===== src/rtl/pc_ir_unit.sv =====
// pc_ir_unit: program counter, instruction memory and instruction register for a multicycle datapath.
module pc_ir_unit #(
    parameter int WIDTH = 16,
    parameter int IM_AW = 8
) (
    input  logic             Clk,
    input  logic             Reset,
    input  logic             PCWrite,
    input  logic             PCWriteCondEq,
    input  logic             PCWriteCondNeq,
    input  logic             PCSrc,
    input  logic             IMRead,
    input  logic             IRWrite,
    input  logic             IMWrite,
    input  logic [IM_AW-1:0] IMAddr,
    input  logic [WIDTH-1:0] IMData,
    input  logic [WIDTH-1:0] ALUResult,
    input  logic [WIDTH-1:0] ALUOut,
    input  logic             Zero,
    output logic [WIDTH-1:0] PC,
    output logic [WIDTH-1:0] PCOld,
    output logic [WIDTH-1:0] IR,
    output logic [3:0]       Op,
    output logic [3:0]       Rs,
    output logic [3:0]       Rt,
    output logic [3:0]       Rd,
    output logic [WIDTH-1:0] InstrCount
);
    logic [WIDTH-1:0] im [2**IM_AW];
    logic [WIDTH-1:0] im_word;
    logic             pc_en;
    logic             fetch;

    assign im_word = im[PC[IM_AW-1:0]];
    assign pc_en   = PCWrite | (PCWriteCondEq & Zero) | (PCWriteCondNeq & ~Zero);
    assign fetch   = IMRead & IRWrite;
    assign Op      = IR[15:12];
    assign Rs      = IR[11:8];
    assign Rt      = IR[7:4];
    assign Rd      = IR[3:0];

    // Memory is not reset so a program can be loaded while Reset is held.
    always_ff @(posedge Clk) begin
        if (IMWrite) im[IMAddr] <= IMData;
    end

    always_ff @(posedge Clk) begin
        if (Reset) begin
            PC         <= '0;
            PCOld      <= '0;
            IR         <= '0;
            InstrCount <= '0;
        end else begin
            if (pc_en) PC <= PCSrc ? ALUOut : ALUResult;
            if (fetch) begin
                IR    <= im_word;
                PCOld <= PC;
                if (InstrCount != '1) InstrCount <= InstrCount + 1'b1;
            end
        end
    end
endmodule

===== config.mk =====
export PLATFORM = asap7
export DESIGN_NAME = pc_ir_unit
export DESIGN_NICKNAME = d
export VERILOG_FILES = /design/src/rtl/pc_ir_unit.sv
export SDC_FILE = /design/constraint.sdc
export NUM_CORES = 2
export LEC_CHECK = 0
export BUFFER_PORTS_ARGS = -buffer_cell BUFx3_ASAP7_75t_R
export CORE_MARGIN = 1
export CORE_UTILIZATION = 63
export CORNER = TC
export CTS_BUF_LIST = BUFx16f_ASAP7_75t_R
export CTS_CLUSTER_SIZE = 8
export DETAILED_ROUTE_END_ITERATION = 16
export PLACE_DENSITY_LB_ADDON = 0.12
export SETUP_SLACK_MARGIN = 20.0
export SYNTH_ARGS = -nofsm -noshare
export SYNTH_HDL_FRONTEND = slang
export SYNTH_SLANG_ARGS = --single-unit

===== constraint.sdc =====
# times in ps, capacitances in fF
create_clock -name Clk -period 463 [get_ports Clk]
set_input_delay 138.9 -clock Clk [delete_from_list [all_inputs] [get_ports Clk]]
set_output_delay 138.9 -clock Clk [all_outputs]
set_load 2 [all_outputs]

==> results.yml <==
critical_path:
  regToRegSetupSlack_ps: -44
  worstPathMaxFanout: 63
  r2r-start: "PC[0]$_SDFFE_PP0P_"
  critical_path_arrival_ps: 630
  r2r_cells: 9
  rr_endpoint: "IR[15]$_SDFFE_PP0P_"
  startpoint_type: "flip-flop"
  crit_required_ps: 586
  crit_path_end_kind: "flip-flop"
  critical_path_class: "reg2reg"
cts:
  clkLatencyLatePin_ps: 145
  htree_levels: 6
  cts.sink_count: 4160
  clk_path_buf_depth: 4
  cts_tree: "done"
  cts_hold_buf: 0
  clk_pin_slew_worst_paths_ps: 9
  root_buffer: "BUFx16f"
  cts_made_buffers: 589
min_path:
  min_to: "PC[14]$_SDFFE_PP0P_"
  hold_path.class: "in2reg"
  min-delay-start: "ALUResult[14]"
  holdPathStages: 4
final_layout:
  final_cell_mix: "AO21x1 (5281), NOR2x1 (4165), DFFHQNx1 (4154), OA211x2 (1234), NAND2x1 (1091)"
  fillCellCount: 22594
  multi_input_area_um2: 1380
  final_nets: 22009
  synthToLayoutAreaGrowth_pct: 8.89
  insertedDiodeCount: 0
  mostFrequentLayoutCell: "AO21x1"
  fin_util_pct: 68.9
  regArea_um2: 1210
  design_area_um2: 3050
  drive_gt1_share_pct: 23.0
routing:
  wl_per_cell_um: 3.30
  vias: 199386
  first_iter_violations: 4896
  wl_um: 75200
  first_pass_iters: 6
  via_per_inst: 8.76
  drc: 0
  drtAntennaViolNets: 0
timing:
  timing.fmax_mhz: 1970
  setup_tns_ps: -468
  setup_viol: 16
  min_period_over_period_pct: 109
  finalHoldViolations: 0
  clock_skew_ps: 20.1
  setup_ws_ps: -43.6
  maxSlewViolCount: 0
  slew_headroom_pct: 14.8
  worstMarginPinSlew_ps: 273
  rsz0062_at_grt: "yes"
  fin_crit_ps: 507
logic_synthesis:
  synth_cell_types: 38
  synth.ff_latch_count: 4160
  syn_inst: 22057
  syn_area_per_cell_um2: 0.127
  synthesis.nets: 22123
  yosysSeqAreaShare_pct: 43.4
  ys.warnings.count: 1
  ys.flop_type: "DFFHQNx1"
  synth-async-reset-ratio_pct: 0
  netlist_area_um2: 2800
die:
  core_um2: 4420
  die_w_um: 68.6
  die_area_um2: 4710
  start_util_pct: 63.2
  ioPinCount: 146
  rows: 246
  fp.dieH_um: 68.6
run_status:
  status: "finished, violations left"
  violations: "setup timing"
global_route:
  grt_use_total_pct: 18.3
  grt_pass1_vias: 169555
  grt_pass1_wl_um: 106000
  grt_start_max_net_pins: 66
  grt-ovfl-total: 0
power:
  leakage_nw: 2980
  power_density_nw_per_um2: 10300
  power_mw: 31.5
  ir_drop_uv: 5250
place:
  gp_congestion: 0.623
  portBuffers: 145
  post_dp_cell_area_um2: 2820
  dp_slack_ps: -40.7
  dpl.hpwl_um: 48100
job:
  cap_violations: 0
## through the flow
stage          instances  hold slack, ps
5_1_grt            22759            30.1
3_5_place_dp       21974            57.1
6_report           22759            42.3
2_1_floorplan      22057            54.6
3_3_place_gp       21974            56.8
4_1_cts            22701            7.62
## flip-flops by register name (all words and copies together), names as in the netlist
signal,flops
PC,16
PCOld,16
InstrCount,16
IR,16
im,4096
## report_power, final
part / internal, mW / switching (mW)
registers: 12.2 / 0.673
clock network: 9.04 / 4.83
logic: 2.45 / 2.22
total: 23.7 / 7.73
## cells by family (layout without fill, tap and decap cells)
family | after synthesis | count (layout) | synth area share (%)
compound gates | 7461 | 7461 | 26.4
flops | 4160 | 4160 | 43.4
buf+inv | 3113 | 3075 | 7.20
xor+xnor | 5 | 5 | 0.0287
simple gates | 7318 | 7318 | 23.0
## cell usage after synthesis (all sizes together), types with 4 or more instances
master | instances | area share (%)
AND2 | 1065 | 3.3
AND3 | 178 | 0.56
AND4 | 21 | 0.077
AO21 | 5287 | 17
AO221 | 108 | 0.56
AO32 | 21 | 0.088
AO33 | 32 | 0.17
AOI21 | 126 | 0.53
AOI211 | 222 | 1.4
BUF | 2165 | 5.7
DFFHQN | 4160 | 43
INV | 948 | 1.5
NAND2 | 1091 | 3.4
NOR2 | 4166 | 13
OA21 | 121 | 0.44
OA211 | 1234 | 5.1
OA22 | 9 | 0.047
OA221 | 17 | 0.14
OA222 | 5 | 0.031
OA31 | 8 | 0.063
OA33 | 38 | 0.20
OAI21 | 133 | 0.55
OAI22 | 95 | 0.50
OR2 | 393 | 1.2
OR3 | 299 | 0.94
OR4 | 97 | 0.35
OR5 | 4 | 0.017
XNOR2 | 5 | 0.029
## layer usage
metal | GRT usage (%) | wire (um) | up-vias
M7 | 0.0151 | 5 | -
M6 | 0 | 29 | 2
M5 | 3.43 | 2170 | 36
M4 | 6.70 | 12700 | 1597
M3 | 36.2 | 34900 | 15539
M2 | 43.4 | 25400 | 109018
M1 | - | - | 73194
## worst max path at each step
stage | startpoint | endpoint | slack, ps | depth (start not counted)
after floorplan | IMAddr[3] | im[53][1]$_DFFE_PP_ | 38 | 11
after global placement | PC[0]$_SDFFE_PP0P_ | IR[7]$_SDFFE_PP0P_ | -48 | 11
after detailed placement | PC[0]$_SDFFE_PP0P_ | IR[7]$_SDFFE_PP0P_ | -41 | 11
after CTS | PC[0]$_SDFFE_PP0P_ | IR[3]$_SDFFE_PP0P_ | -20 | 11
after global routing | PC[0]$_SDFFE_PP0P_ | IR[14]$_SDFFE_PP0P_ | -34 | 11
final | PC[0]$_SDFFE_PP0P_ | IR[15]$_SDFFE_PP0P_ | -44 | 9
## layout make-up
type / count / area share, %
clock buffers: 612 / 6.45
repair buffers: 1460 / 5.97
flip-flops and latches: 4160 / 39.8
well taps: 740 / 0.709
multi-input cells: 14784 / 45.4
clock inverters: 55 / 0.242
inverters: 948 / 1.38
## critical path, stage by stage, from the launching register on
cell and delay, ps:
DFFHQNx3 80, BUFx10 39, BUFx6f 43, OA211x2 62
OA21x2 25, OR3x1 28, AO33x2 46, OA211x2 47
OA211x2 40, OA31x2 30
## repair_timing
item / CTS / global route
setup buffers: 48 / 45
pin swaps: 11 / 39
gates cloned: 12 / 13
resized for setup: 128 / 74
setup endpoints to repair: 40 / 19
Power figures use the tool's default switching activity.
